`config.mk`:
```
export PLATFORM = asap7
export DESIGN_NAME = adc_fb_sched
export DESIGN_NICKNAME = d
export VERILOG_FILES = /design/src/rtl/adc_fb_pkg.sv /design/src/rtl/fb_clear_gen.sv /design/src/rtl/adc_fb_sched.sv
export SDC_FILE = /design/constraint.sdc
export NUM_CORES = 1
export LEC_CHECK = 0
export BUFFER_PORTS_ARGS = -buffer_cell BUFx2_ASAP7_75t_R
export CORE_MARGIN = 2
export CORE_UTILIZATION = 60
export CORNER = BC
export DETAILED_ROUTE_END_ITERATION = 10
export MAX_ROUTING_LAYER = M5
export PLACE_DENSITY = 0.82
export SKIP_LAST_GASP = 1
export SYNTH_ARGS = -nofsm -noshare
export SYNTH_HDL_FRONTEND = slang
export SYNTH_HIERARCHICAL = 1
export SYNTH_MINIMUM_KEEP_SIZE = 0
export SYNTH_SLANG_ARGS = --single-unit
```
`constraint.sdc`:
```
# times in ps, capacitances in fF
create_clock -name clk -period 1700 [get_ports clk]
set_clock_uncertainty 20 [all_clocks]
set_input_delay 510 -clock clk [delete_from_list [all_inputs] [get_ports clk]]
set_output_delay 510 -clock clk [all_outputs]
set_load 1 [all_outputs]
```
`src/rtl/adc_fb_pkg.sv`:
```
// adc_fb_pkg: shared types and constants for the adc-to-framebuffer scheduler
package adc_fb_pkg;
  typedef logic [2:0] color_t;
  typedef enum logic {CLR_IDLE, CLR_RUN} clr_state_t;
  localparam color_t COLOR_BLANK = 3'b000;
endpackage

```
`src/rtl/fb_clear_gen.sv`:
```
// fb_clear_gen: full-screen clear sweep issuing one blank write request per pixel
// start: begin a sweep when idle; grant: arbiter took the pending request
// req/addr: pending clear write and its address; busy: sweep in progress
module fb_clear_gen
  import adc_fb_pkg::*;
#(
  parameter int ADDR_WIDTH = 19,
  parameter int NPIX = 640 * 480
) (
  input  logic clk,
  input  logic rst,
  input  logic start,
  input  logic grant,
  output logic req,
  output logic busy,
  output logic [ADDR_WIDTH-1:0] addr
);
  clr_state_t state, state_n;
  logic [ADDR_WIDTH-1:0] addr_n;
  always_ff @(posedge clk or posedge rst)
    if (rst) begin
      state <= CLR_IDLE;
      addr <= '0;
    end else begin
      state <= state_n;
      addr <= addr_n;
    end
  always_comb begin
    state_n = state;
    addr_n = addr;
    if (state == CLR_IDLE) begin
      state_n = start ? CLR_RUN : CLR_IDLE;
      addr_n = '0;
    end else if (grant) begin
      state_n = (addr == ADDR_WIDTH'(NPIX - 1)) ? CLR_IDLE : CLR_RUN;
      addr_n = addr + ADDR_WIDTH'(1);
    end
  end
  assign req = state == CLR_RUN;
  assign busy = req;
endmodule

```
`src/rtl/adc_fb_sched.sv`:
```
// adc_fb_sched: schedules adc_xy points and a screen-clear sweep onto one framebuffer write port
// adc_*: sample stream in (valid/ready); clear_start/clear_busy: clear control
// fb_wr_*: write command out (valid/ready); drop_count: saturating out-of-range count
module adc_fb_sched
  import adc_fb_pkg::*;
#(
  parameter int DATA_WIDTH = 10,
  parameter int H_RES = 640,
  parameter int V_RES = 480,
  parameter int ADDR_WIDTH = 19,
  parameter int CLEAR_WEIGHT = 4,
  parameter int DEDUP = 1
) (
  input  logic clk,
  input  logic rst,
  input  logic adc_valid,
  output logic adc_ready,
  input  logic [DATA_WIDTH-1:0] adc_x,
  input  logic [DATA_WIDTH-1:0] adc_y,
  input  logic adc_red,
  input  logic adc_grn,
  input  logic adc_blu,
  input  logic clear_start,
  output logic clear_busy,
  output logic fb_wr_valid,
  input  logic fb_wr_ready,
  output logic [ADDR_WIDTH-1:0] fb_wr_addr,
  output color_t fb_wr_color,
  output logic [15:0] drop_count
);
  localparam int WW = $clog2(CLEAR_WEIGHT);
  logic hold_v, cache_v, clr_req, load_out, grant_clr, grant_pt, hs, oor, dup, keep;
  logic [ADDR_WIDTH-1:0] hold_addr, clr_addr;
  logic [DATA_WIDTH-1:0] hold_x, hold_y, cache_x, cache_y;
  color_t color, hold_color, cache_color;
  logic [WW-1:0] wcnt;
  fb_clear_gen #(.ADDR_WIDTH(ADDR_WIDTH), .NPIX(H_RES * V_RES)) u_clear (
    .clk(clk),
    .rst(rst),
    .start(clear_start),
    .grant(grant_clr),
    .req(clr_req),
    .busy(clear_busy),
    .addr(clr_addr)
  );
  assign color = {adc_red, adc_grn, adc_blu};
  assign load_out = !fb_wr_valid || fb_wr_ready;
  // clear wins a contended slot only on the last step of the weight cycle
  assign grant_clr = load_out && clr_req && (!hold_v || wcnt == WW'(CLEAR_WEIGHT - 1));
  assign grant_pt = load_out && hold_v && !grant_clr;
  // gated by rst so the handshake is closed while reset is asserted
  assign adc_ready = !rst && (!hold_v || grant_pt);
  assign hs = adc_valid && adc_ready;
  assign oor = 32'(adc_x) >= 32'(H_RES) || 32'(adc_y) >= 32'(V_RES);
  assign dup = DEDUP != 0 && cache_v && adc_x == cache_x && adc_y == cache_y && color == cache_color;
  assign keep = hs && !oor && color != COLOR_BLANK && !dup;
  always_ff @(posedge clk or posedge rst)
    if (rst) begin
      hold_v <= 1'b0;
      hold_addr <= '0;
      hold_x <= '0;
      hold_y <= '0;
      hold_color <= COLOR_BLANK;
      cache_v <= 1'b0;
      cache_x <= '0;
      cache_y <= '0;
      cache_color <= COLOR_BLANK;
      wcnt <= '0;
      drop_count <= '0;
      fb_wr_valid <= 1'b0;
      fb_wr_addr <= '0;
      fb_wr_color <= COLOR_BLANK;
    end else begin
      hold_v <= keep || (hold_v && !grant_pt);
      if (keep) begin
        hold_addr <= ADDR_WIDTH'(adc_y) * ADDR_WIDTH'(H_RES) + ADDR_WIDTH'(adc_x);
        hold_x <= adc_x;
        hold_y <= adc_y;
        hold_color <= color;
      end
      if (hs && oor && drop_count != 16'hFFFF) drop_count <= drop_count + 16'd1;
      // a clear wipes what the cache remembers, so redraws must not be suppressed
      if (grant_pt) begin
        cache_v <= 1'b1;
        cache_x <= hold_x;
        cache_y <= hold_y;
        cache_color <= hold_color;
      end else if (grant_clr) cache_v <= 1'b0;
      wcnt <= grant_clr ? '0 : (grant_pt && clr_req) ? wcnt + WW'(1) : wcnt;
      if (load_out) fb_wr_valid <= grant_pt || grant_clr;
      if (grant_pt) begin
        fb_wr_addr <= hold_addr;
        fb_wr_color <= hold_color;
      end else if (grant_clr) begin
        fb_wr_addr <= clr_addr;
        fb_wr_color <= COLOR_BLANK;
      end
    end
endmodule

```
==> results of run 1 <==
==> final timing paths <==
| path | start | endpoint | slack [ps] | depth (start not counted) |
|---|---|---|---|---|
| max in group asynchronous | rst | cache_v | 1093 | 3 |
| worst min-delay path | cache_v | cache_v | 18 | 1 |
| min in group asynchronous | rst | fb_wr_addr[8] | 444 | 2 |
| worst min register to register | cache_v | cache_v | 18 | 1 |
| worst max register to register | u_clear/busy | hold_addr[11] | 1240 | 8 |
| worst max-delay path | rst | adc_ready | 567 | 4 |
==> critical path: cells and delay by family <==
family	cells	cell delay [ps]
AOI/OAI and AO/OA	1	25
buffers and inverters	3	63
==> power by group through the flow <==
stage | logic, µW | clock network, µW | registers (µW)
2_1_floorplan | 145 | 0 | 191
3_3_place_gp | 164 | 0 | 196
3_5_place_dp | 166 | 0 | 197
4_1_cts | 166 | 125 | 195
5_1_grt | 174 | 129 | 197
6_report | 166 | 125 | 195
==> final cells by class <==
type                       instances  area, µm²  area share (%)
multi-input combinational        424       48.6            41.6
sequential                       121       45.9            39.3
tie                              121       5.29            4.53
timing repair buffer              71       5.22            4.47
clock buffer                      24       4.62            3.96
inverter                          88       3.86            3.31
tap                               94       2.74            2.35
clock inverter                     8      0.685           0.586
==> metrics by stage <==
step | setup slack, ps | power [µW] | utilization [%] | area (µm²) | hold WS (ps)
6_report | 567 | 486 | 71.4 | 117 | 18.4
5_1_grt | 561 | 501 | 71.4 | 117 | 20.0
4_1_cts | 567 | 486 | 71.4 | 117 | 18.7
3_5_place_dp | 567 | 362 | 68.1 | 112 | 18.4
3_3_place_gp | 567 | 359 | 68.1 | 112 | 17.4
2_1_floorplan | 400 | 335 | - | 106 | 16.5
==> cell families after synthesis <==
kind of cell    after synthesis
xor+xnor                     60
flops                       121
fa+ha+maj                     6
simple gates                188
buf+inv                     121
other cells                   2
compound gates              170
==> state kept, by name, summed over array words and instances, names as in the netlist <==
register,count
cache_color,3
drop_count,16
wcnt,2
cache_v,1
fb_wr_addr,19
cache_x,10
cache_y,10
hold_addr,19
hold_color,3
hold_v,1
fb_wr_color,3
u_clear/busy,1
hold_y,10
u_clear/addr,19
fb_wr_valid,1
hold_x,3
==> layout by cell type, fill, tap and decap left out, types with 9 or more instances in the layout <==
cell / n
AND3x1: 12
AO21x1: 19
OA211x2: 11
NAND2x1: 33
AND2x2: 47
BUFx2: 70
XOR2x2: 10
OR2x2: 13
DFFASRHQNx1: 121
OAI21x1: 20
BUFx10: 16
AOI21x1: 38
AO222x2: 9
INVx1: 87
OR4x1: 19
TIEHIx1: 121
OR3x1: 26
OA21x2: 45
XNOR2x2: 44
NOR2x1: 22
==> routing by layer <==
metal  up-vias  wire length [µm]  part of all wire (%)
M7           -                 0                     0
M6           0                 0                     0
M5           0                57                   3.1
M4          65               179                   9.7
M3         424               949                    51
M2        3741               663                    36
M1        2452                 -                     -
==> flow_metrics.env, run 1 <==
export IMPL_slew_viol_final=0
export IMPL_maxCapViolations=0
export IMPL_synth_comb_area_leader="compound AO/OA/AOI/OAI gates"
export IMPL_busiest_layer="M2"
export IMPL_gp_congestion=0.628
export IMPL_dieArea_um2=289
export IMPL_cpMaxStageDelayCell="INVx2"
export IMPL_yosysTopAreaCellShare_pct=45.3
export IMPL_first_global_vias=6228
export IMPL_hold_path_class="flop to flop"
export IMPL_gr_total_overflow=0
export IMPL_path_class="input port to output port"
export IMPL_ios=69
export IMPL_htreeDepth=4
export IMPL_yosys_area_share_adder_pct=1.07
export IMPL_p_sw_uw=157
export IMPL_cp_required_ps=1170
export IMPL_layout_cells_non_filler=951
export IMPL_row_count=47
export IMPL_grtUsagem3_pct=16.4
export IMPL_drc=0
export IMPL_ys_async_sr_fraction_pct=100
export IMPL_tightest_slew_ps=212
export IMPL_m4_usage_pct=2.65
export IMPL_fillCellCount=770
export IMPL_synthTopCellsByCount="121 x DFFASRHQNx1, 88 x INVx1, 47 x AND2x2"
export IMPL_synth_area_um2=101
export IMPL_synth_compound_area_share_pct=20.2
export IMPL_seq_area_frac_synth_pct=45.3
export IMPL_setup_worst_path_start_class="input port"
export IMPL_leakage_uw=0.0611
export IMPL_synthXorXnorAreaFrac_pct=9.59
export IMPL_drtIter0Drc=153
export IMPL_post_dp_hpwl_um=1390
export IMPL_crit_fanout=30
export IMPL_m2_usage_pct=17.9
export IMPL_coreArea_um2=164
export IMPL_synth_flop_cell="DFFASRHQNx1"
export IMPL_syn_avg_cell_area_um2=0.152
export IMPL_die_h_um=17.0
export IMPL_cp_data_arrival_time_ps=603
export IMPL_worst_setup_path_end_kind="output port"
export IMPL_synth_seq_cells=121
export IMPL_hold_viol_final=0
export IMPL_clk_latency_ps=66
export IMPL_grtUsageTotal_pct=10.4
export IMPL_totalWireLength_um=1850
export IMPL_fin_crit_sh_pct=66.6
export IMPL_status="finished, final reports clean"
export IMPL_grt_pass1_wl_um=3020
export IMPL_cts_tree="done"
export IMPL_cts_buffers=17
export IMPL_ant_nets=0
export IMPL_post_cts_hold_buffer_count=0
export IMPL_io_buffers=68
export IMPL_via_count=6682
export IMPL_synthToLayoutAreaGrowth_pct=15.4
export IMPL_clk_root_buffer_cell="BUFx4"
export IMPL_fin_setup_tns_ps=0
export IMPL_fp_dieW_um=17.0
export IMPL_synth_distinct_cells=45
export IMPL_power_frac_comb_pct=34.2
export IMPL_peakVddDrop_mv=1.24
export IMPL_layout_nets=876
export IMPL_cts_reportedPaths_clkPinSlew_ps=11
export IMPL_drive_above_1_share_pct=35.1
export IMPL_yosys_warnings=33
export IMPL_netlist_instances=668
export IMPL_wl_per_cell_um=1.94
export IMPL_clock_sinks=121
export IMPL_via_per_inst=7.03
export IMPL_fmax_ghz=0.883
export IMPL_slew_headroom_pct=33.7
export IMPL_synth_area_leaders="DFFASRHQNx1 45%, XNOR2x2 7.0%, OA21x2 4.5%"
export IMPL_grt_max_degree=75
export IMPL_switching_share_pct=32.4
export IMPL_critPathMaxStageDelay_ps=37
export IMPL_dp_cells=919
export IMPL_synth_top_cell_by_area="DFFASRHQNx1"
export IMPL_power_density_nw_per_um2=4150
export IMPL_yosys_area_share_simple_pct=17.1
export IMPL_seqPwrFrac_pct=40.1
export IMPL_clockBufferDepth=2
export IMPL_worstPathCellList="BUFx2 -> INVx2 -> OA21x2 -> BUFx2"
export IMPL_postCtsSetupBuffers=0
export IMPL_setup_violations=0
export IMPL_synth_most_common_cell="DFFASRHQNx1"
export IMPL_finalCriticalPeriod_ps=1133
export IMPL_start_util_pct=61.8
export IMPL_p_clk_share_pct=25.7
export IMPL_cpMostUsedCell="BUFx2"
export IMPL_drtPass1Iterations=4
export IMPL_cts_resized=0
export IMPL_antenna_cells=0
export IMPL_p_int_uw=328
export IMPL_rsz0062_at_grt="false"
Power figures use the tool's default switching activity.
==> inputs of run 2 (changes only) <==
- clock period: 1700 -> 1138 ps (I/O delays scaled with it)
==> run 2 against run 1 <==
Against the previous run: sequential share of layout area is 0.15 points higher; clock power grew 39%; critical path depth unchanged; wire length is 0.81% higher; critical path type unchanged; largest power group unchanged.
==> flow_metrics.env, run 2 (synthesized netlist as in run 1, its figures left out) <==
export IMPL_wl_m3_um=948
export IMPL_min_delay_worst_endpoint="fb_wr_color[2]"
export IMPL_hold_viol_final=0
export IMPL_antenna_cells=0
export IMPL_setup_violations=0
export IMPL_reg2reg_to="hold_addr[11]"
export IMPL_fp_dieW_um=17.0
export IMPL_coreArea_um2=164
export IMPL_worstPathCellList="BUFx2 -> INVx2 -> OA21x2 -> BUFx2"
export IMPL_r2r_start="u_clear/busy"
export IMPL_power_density_nw_per_um2=6120
export IMPL_via_count=6678
export IMPL_start_util_pct=61.8
export IMPL_wl_m4_um=191
export IMPL_finalCriticalPeriod_ps=795
export IMPL_status="finished, final reports clean"
export IMPL_power_frac_comb_pct=34.8
export IMPL_cts_tree="done"
export IMPL_setup_worst_path_start_class="input port"
export IMPL_hold_path_class="flop to flop"
export IMPL_grt_max_degree=76
export IMPL_cp_top_family="buffers and inverters"
export IMPL_clock_sinks=121
export IMPL_first_global_vias=6117
export IMPL_hold_ws_ps=19.0
export IMPL_ant_nets=0
export IMPL_grt_pass1_wl_um=3040
export IMPL_crit_fanout=29
export IMPL_rrSetupSlack_ps=668
export IMPL_fillCellCount=807
export IMPL_grtUsageTotal_pct=10.6
export IMPL_clockBufferDepth=2
export IMPL_hold_depth=1
export IMPL_gp_congestion=0.618
export IMPL_drtPass1Iterations=4
export IMPL_worstHoldStart="fb_wr_color[2]"
export IMPL_cts_buffers=17
export IMPL_cpMostUsedCell="BUFx2"
export IMPL_dieArea_um2=289
export IMPL_postCtsSetupBuffers=0
export IMPL_gr_total_overflow=0
export IMPL_tightest_slew_ps=196
export IMPL_post_dp_hpwl_um=1390
export IMPL_row_count=47
export IMPL_cp_data_arrival_time_ps=433
export IMPL_totalWireLength_um=1860
export IMPL_drt_m2_wl_um=667
export IMPL_reg_top3="fb_wr_addr: 19 flops, hold_addr: 19 flops, u_clear/addr: 19 flops"
export IMPL_cpMaxStageDelayCell="INVx2"
export IMPL_drtIter0Drc=209
export IMPL_die_h_um=17.0
export IMPL_top_layer_used="M5"
export IMPL_clk_root_buffer_cell="BUFx4"
export IMPL_slew_viol_final=0
export IMPL_drc=0
export IMPL_peakVddDrop_mv=1.76
export IMPL_switching_share_pct=32.3
export IMPL_maxCapViolations=0
export IMPL_cp_required_ps=777
export IMPL_fmax_ghz=1.26
export IMPL_rsz0062_at_grt="false"
export IMPL_p_int_uw=482
export IMPL_leakage_uw=0.0607
export IMPL_synthToLayoutAreaGrowth_pct=15.0
export IMPL_slew_headroom_pct=38.7
export IMPL_p_sw_uw=230
export IMPL_path_class="input port to output port"
export IMPL_io_buffers=68
export IMPL_seqPwrFrac_pct=40.9
export IMPL_post_cts_hold_buffer_count=0
export IMPL_cts_resized=0
export IMPL_r2r_cells=8
export IMPL_layout_nets=876
export IMPL_fin_crit_sh_pct=69.8
export IMPL_p_clk_share_pct=24.4
export IMPL_ios=69
export IMPL_via_per_inst=7.04
export IMPL_critPathMaxStageDelay_ps=37
export IMPL_wl_per_cell_um=1.96
export IMPL_layout_common_cells="121 x DFFASRHQNx1, 121 x TIEHIx1, 87 x INVx1, 71 x BUFx2, 47 x AND2x2"
export IMPL_p_total_uw=713
export IMPL_worst_setup_path_end_kind="output port"
export IMPL_fin_setup_tns_ps=0
export IMPL_clk_latency_ps=62
export IMPL_crit_buf_inv=3
export IMPL_cts_reportedPaths_clkPinSlew_ps=10
export IMPL_drive_above_1_share_pct=35.0
export IMPL_htreeDepth=4
==> run 2: cell types whose count changed in the layout (fill, tap and decap cells not counted) <==
cell    previous run  this run
INVx4              5         0
INVx3              2         5
BUFx12             4         2
BUFx2             70        71
BUFx8              1         2
==> run 2: how the worst max path moves through the flow <==
stage | from | slack (ps) | cells past startpoint | endpoint
6_report | rst | 343 | 4 | adc_ready
5_1_grt | rst | 337 | 4 | adc_ready
4_1_cts | rst | 342 | 4 | adc_ready
3_5_place_dp | rst | 343 | 4 | adc_ready
3_3_place_gp | rst | 344 | 4 | adc_ready
2_1_floorplan | rst | 175 | 2 | adc_ready
==> run 2: per-stage QoR <==
| stage | utilization (%) | cell area (µm²) | std cells | setup WS (ps) |
|---|---|---|---|---|
| 2_1_floorplan | - | 106 | 787 | 175 |
| 3_3_place_gp | 68.1 | 112 | 919 | 344 |
| 3_5_place_dp | 68.1 | 112 | 919 | 343 |
| 4_1_cts | 71.1 | 116 | 949 | 342 |
| 5_1_grt | 71.1 | 116 | 949 | 337 |
| 6_report | 71.1 | 116 | 949 | 343 |
==> run 2: power by group through the flow <==
stage	logic [µW]	registers (µW)	clock network (µW)
after CTS	248	291	174
final	248	291	174
after detailed placement	247	294	0
after global placement	244	292	0
after floorplan	216	285	0
after global routing	260	295	180
==> run 2: area by class of cell <==
| cell class | instances | area, µm² | area share [%] |
|---|---|---|---|
| clock buffers | 24 | 4.40 | 3.78 |
| flip-flops and latches | 121 | 45.9 | 39.4 |
| well taps | 94 | 2.74 | 2.35 |
| inverters | 88 | 3.86 | 3.32 |
| repair buffers | 71 | 5.22 | 4.48 |
| multi-input cells | 424 | 48.6 | 41.7 |
| clock inverters | 6 | 0.467 | 0.401 |
| tie cells | 121 | 5.29 | 4.55 |
==> run 2: layer usage <==
metal	global-route usage (%)	up-vias
M3	16.5	433
M7	-	-
M6	-	0
M5	2.05	0
M4	2.73	58
M2	18.3	3736
M1	-	2451
==> inputs of run 3 (changes only) <==
- ABC_AREA: unset -> 1
- clock period: 1138 -> 750 ps (I/O delays scaled with it)
==> run 3 against run 2 <==
Against the previous run: clock-buffer cell count fell by 1; global-route usage about the same; setup slack worse by 220 ps; critical path type unchanged; total power is 67% higher; final cell count increased by 7.6%.
==> flow_metrics.env, run 3 <==
export IMPL_grtUsagem3_pct=16.3
export IMPL_power_density_nw_per_um2=9990
export IMPL_seq_area_frac_synth_pct=44.3
export IMPL_wl_m3_um=977
export IMPL_synth_area_leaders="DFFASRHQNx1 44%, NOR2x1 9.0%, AO21x1 7.3%"
export IMPL_post_cts_hold_buffer_count=0
export IMPL_synthXorXnorAreaFrac_pct=6.75
export IMPL_r2r_start="u_clear/busy"
export IMPL_m4_usage_pct=2.83
export IMPL_drtIter0Drc=171
export IMPL_hold_viol_final=0
export IMPL_io_buffers=68
export IMPL_wl_per_cell_um=1.90
export IMPL_synth_most_common_cell="DFFASRHQNx1"
export IMPL_cp_required_ps=505
export IMPL_drt_m2_wl_um=716
export IMPL_crit_start="fb_wr_ready"
export IMPL_crit_fanout=13
export IMPL_via_per_inst=6.64
export IMPL_clk_latency_ps=62
export IMPL_ant_nets=0
export IMPL_drtPass1Iterations=4
export IMPL_synth_seq_cells=121
export IMPL_coreArea_um2=169
export IMPL_reg_top3="fb_wr_addr: 19 flops, hold_addr: 19 flops, u_clear/addr: 19 flops"
export IMPL_yosysTopAreaCellShare_pct=44.3
export IMPL_drive_above_1_share_pct=24.5
export IMPL_grtUsageTotal_pct=10.6
export IMPL_cts_buffers=17
export IMPL_syn_avg_cell_area_um2=0.141
export IMPL_drc=0
export IMPL_crit_end="adc_ready"
export IMPL_fp_dieW_um=17.1
export IMPL_worstPathCellList="BUFx2 -> OA21x2 -> AND2x2 -> NOR2x1 -> OA21x2 -> BUFx2"
export IMPL_design_area_um2=119
export IMPL_yosys_area_share_simple_pct=22.2
export IMPL_leakage_uw=0.0592
export IMPL_post_dp_hpwl_um=1460
export IMPL_start_util_pct=61.1
export IMPL_peakVddDrop_mv=3.00
export IMPL_r2r_cells=10
export IMPL_busiest_layer="M2"
export IMPL_gp_congestion=0.602
export IMPL_clockBufferDepth=2
export IMPL_tightest_slew_ps=235
export IMPL_cp_data_arrival_time_ps=381
export IMPL_totalWireLength_um=1940
export IMPL_cpMaxStageDelayCell="NOR2x1"
export IMPL_m2_usage_pct=18.4
export IMPL_hold_depth=1
export IMPL_cts_resized=0
export IMPL_rrSetupSlack_ps=261
export IMPL_critPathMaxStageDelay_ps=40
export IMPL_maxCapViolations=0
export IMPL_path_class="input port to output port"
export IMPL_htreeDepth=4
export IMPL_fin_crit_sh_pct=83.4
export IMPL_setup_worst_path_start_class="input port"
export IMPL_synth_compound_area_share_pct=17.5
export IMPL_layout_common_cells="121 x DFFASRHQNx1, 121 x TIEHIx1, 114 x INVx1, 105 x NOR2x1, 86 x AO21x1"
export IMPL_cp_num_cells=6
export IMPL_reg2reg_to="hold_addr[18]"
export IMPL_synth_top_cell_by_area="DFFASRHQNx1"
export IMPL_slew_viol_final=0
export IMPL_grt_pass1_wl_um=3130
export IMPL_cts_tree="done"
export IMPL_synth_flop_cell="DFFASRHQNx1"
export IMPL_yosys_warnings=33
export IMPL_hold_path_class="flop to flop"
export IMPL_status="finished, final reports clean"
export IMPL_synthToLayoutAreaGrowth_pct=15.1
export IMPL_antenna_cells=0
export IMPL_grt_max_degree=102
export IMPL_setup_violations=0
export IMPL_synth_area_um2=103
export IMPL_fin_setup_tns_ps=0
export IMPL_worst_setup_path_end_kind="output port"
export IMPL_synth_comb_area_leader="simple AND/OR/NAND/NOR gates"
export IMPL_yosys_area_share_adder_pct=1.04
export IMPL_fmax_ghz=1.60
export IMPL_layout_nets=944
export IMPL_cp_top_family="simple AND/OR/NAND/NOR gates"
export IMPL_via_count=6779
export IMPL_ios=69
export IMPL_synthTopCellsByCount="121 x DFFASRHQNx1, 116 x INVx1, 106 x NOR2x1"
export IMPL_cts_reportedPaths_clkPinSlew_ps=11
export IMPL_rsz0062_at_grt="false"
export IMPL_slew_headroom_pct=26.5
export IMPL_worst_slack_ps=124
export IMPL_postCtsSetupBuffers=0
export IMPL_first_global_vias=6282
export IMPL_gr_total_overflow=0
export IMPL_synth_distinct_cells=41
export IMPL_dieArea_um2=293
export IMPL_row_count=48
export IMPL_clk_root_buffer_cell="BUFx4"
export IMPL_finalCriticalPeriod_ps=626
export IMPL_dpl_cell_area_um2=114
export IMPL_die_h_um=17.1
export IMPL_crit_buf_inv=2
export IMPL_clock_sinks=121
export IMPL_wl_m4_um=190
export IMPL_place_ws_ps=126
export IMPL_netlist_instances=732
export IMPL_ys_async_sr_fraction_pct=100
## run 3: cell types whose count changed in the layout (fill, tap and decap cells not counted), sizes merged, moves of 12 or more
| cell | change |
|---|---|
| OA21 | -35 |
| AO21 | +67 |
| AND3 | +12 |
| OR4 | -14 |
| INV | +39 |
| AND2 | -21 |
| NOR2 | +97 |
| XOR2 | +19 |
| OR3 | -28 |
| XNOR2 | -36 |
## run 3: kinds of logic after synthesis
group                      count (synthesis)
adders and majority gates                  6
xor gates and xnor gates                  43
DFF                                      121
and+or+nand+nor                          237
buffers and inverters                    152
other                                      2
AOI/OAI and AO/OA                        171
## run 3: layout make-up
class                   count  area, µm²
repair buffers             70       5.19
fillers                   902       50.3
inverters                 124       5.61
clock inverters             9      0.729
tie cells                 121       5.29
multi-input cells         457       49.2
flip-flops and latches    121       45.9
well taps                  96       2.80
clock buffers              23       4.43
## run 3: stage by stage
stage | utilization [%] | instances | hold slack [ps] | total power [µW]
floorplan | - | 851 | 17.6 | 839
global placement | 67.3 | 989 | 19.4 | 908
detailed placement | 67.3 | 989 | 19.7 | 915
CTS | 70.3 | 1021 | 20.4 | 1190
global route | 70.3 | 1021 | 21.2 | 1230
finish | 70.3 | 1021 | 20.4 | 1190
## run 3: worst min path at each step
stage / start / slack, ps / end
after global placement: hold_y[9] / 19 / hold_y[9]
after floorplan: hold_y[9] / 18 / hold_y[9]
final: drop_count[12] / 20 / drop_count[12]
after CTS: hold_y[9] / 20 / hold_y[9]
after global routing: hold_addr[14] / 21 / hold_addr[14]
after detailed placement: drop_count[12] / 20 / drop_count[12]
## run 3: report_power, final
group	switching (µW)	total [µW]	internal (µW)
sequential	83.8	457	374
clock	107	276	170
combinational	231	456	225
## run 3: per-layer routing
metal	part of all wire, %	up-vias
M1	-	2542
M2	37	3779
M4	9.8	63
M3	50	395
M7	0	-
M5	2.8	0
M6	0	0
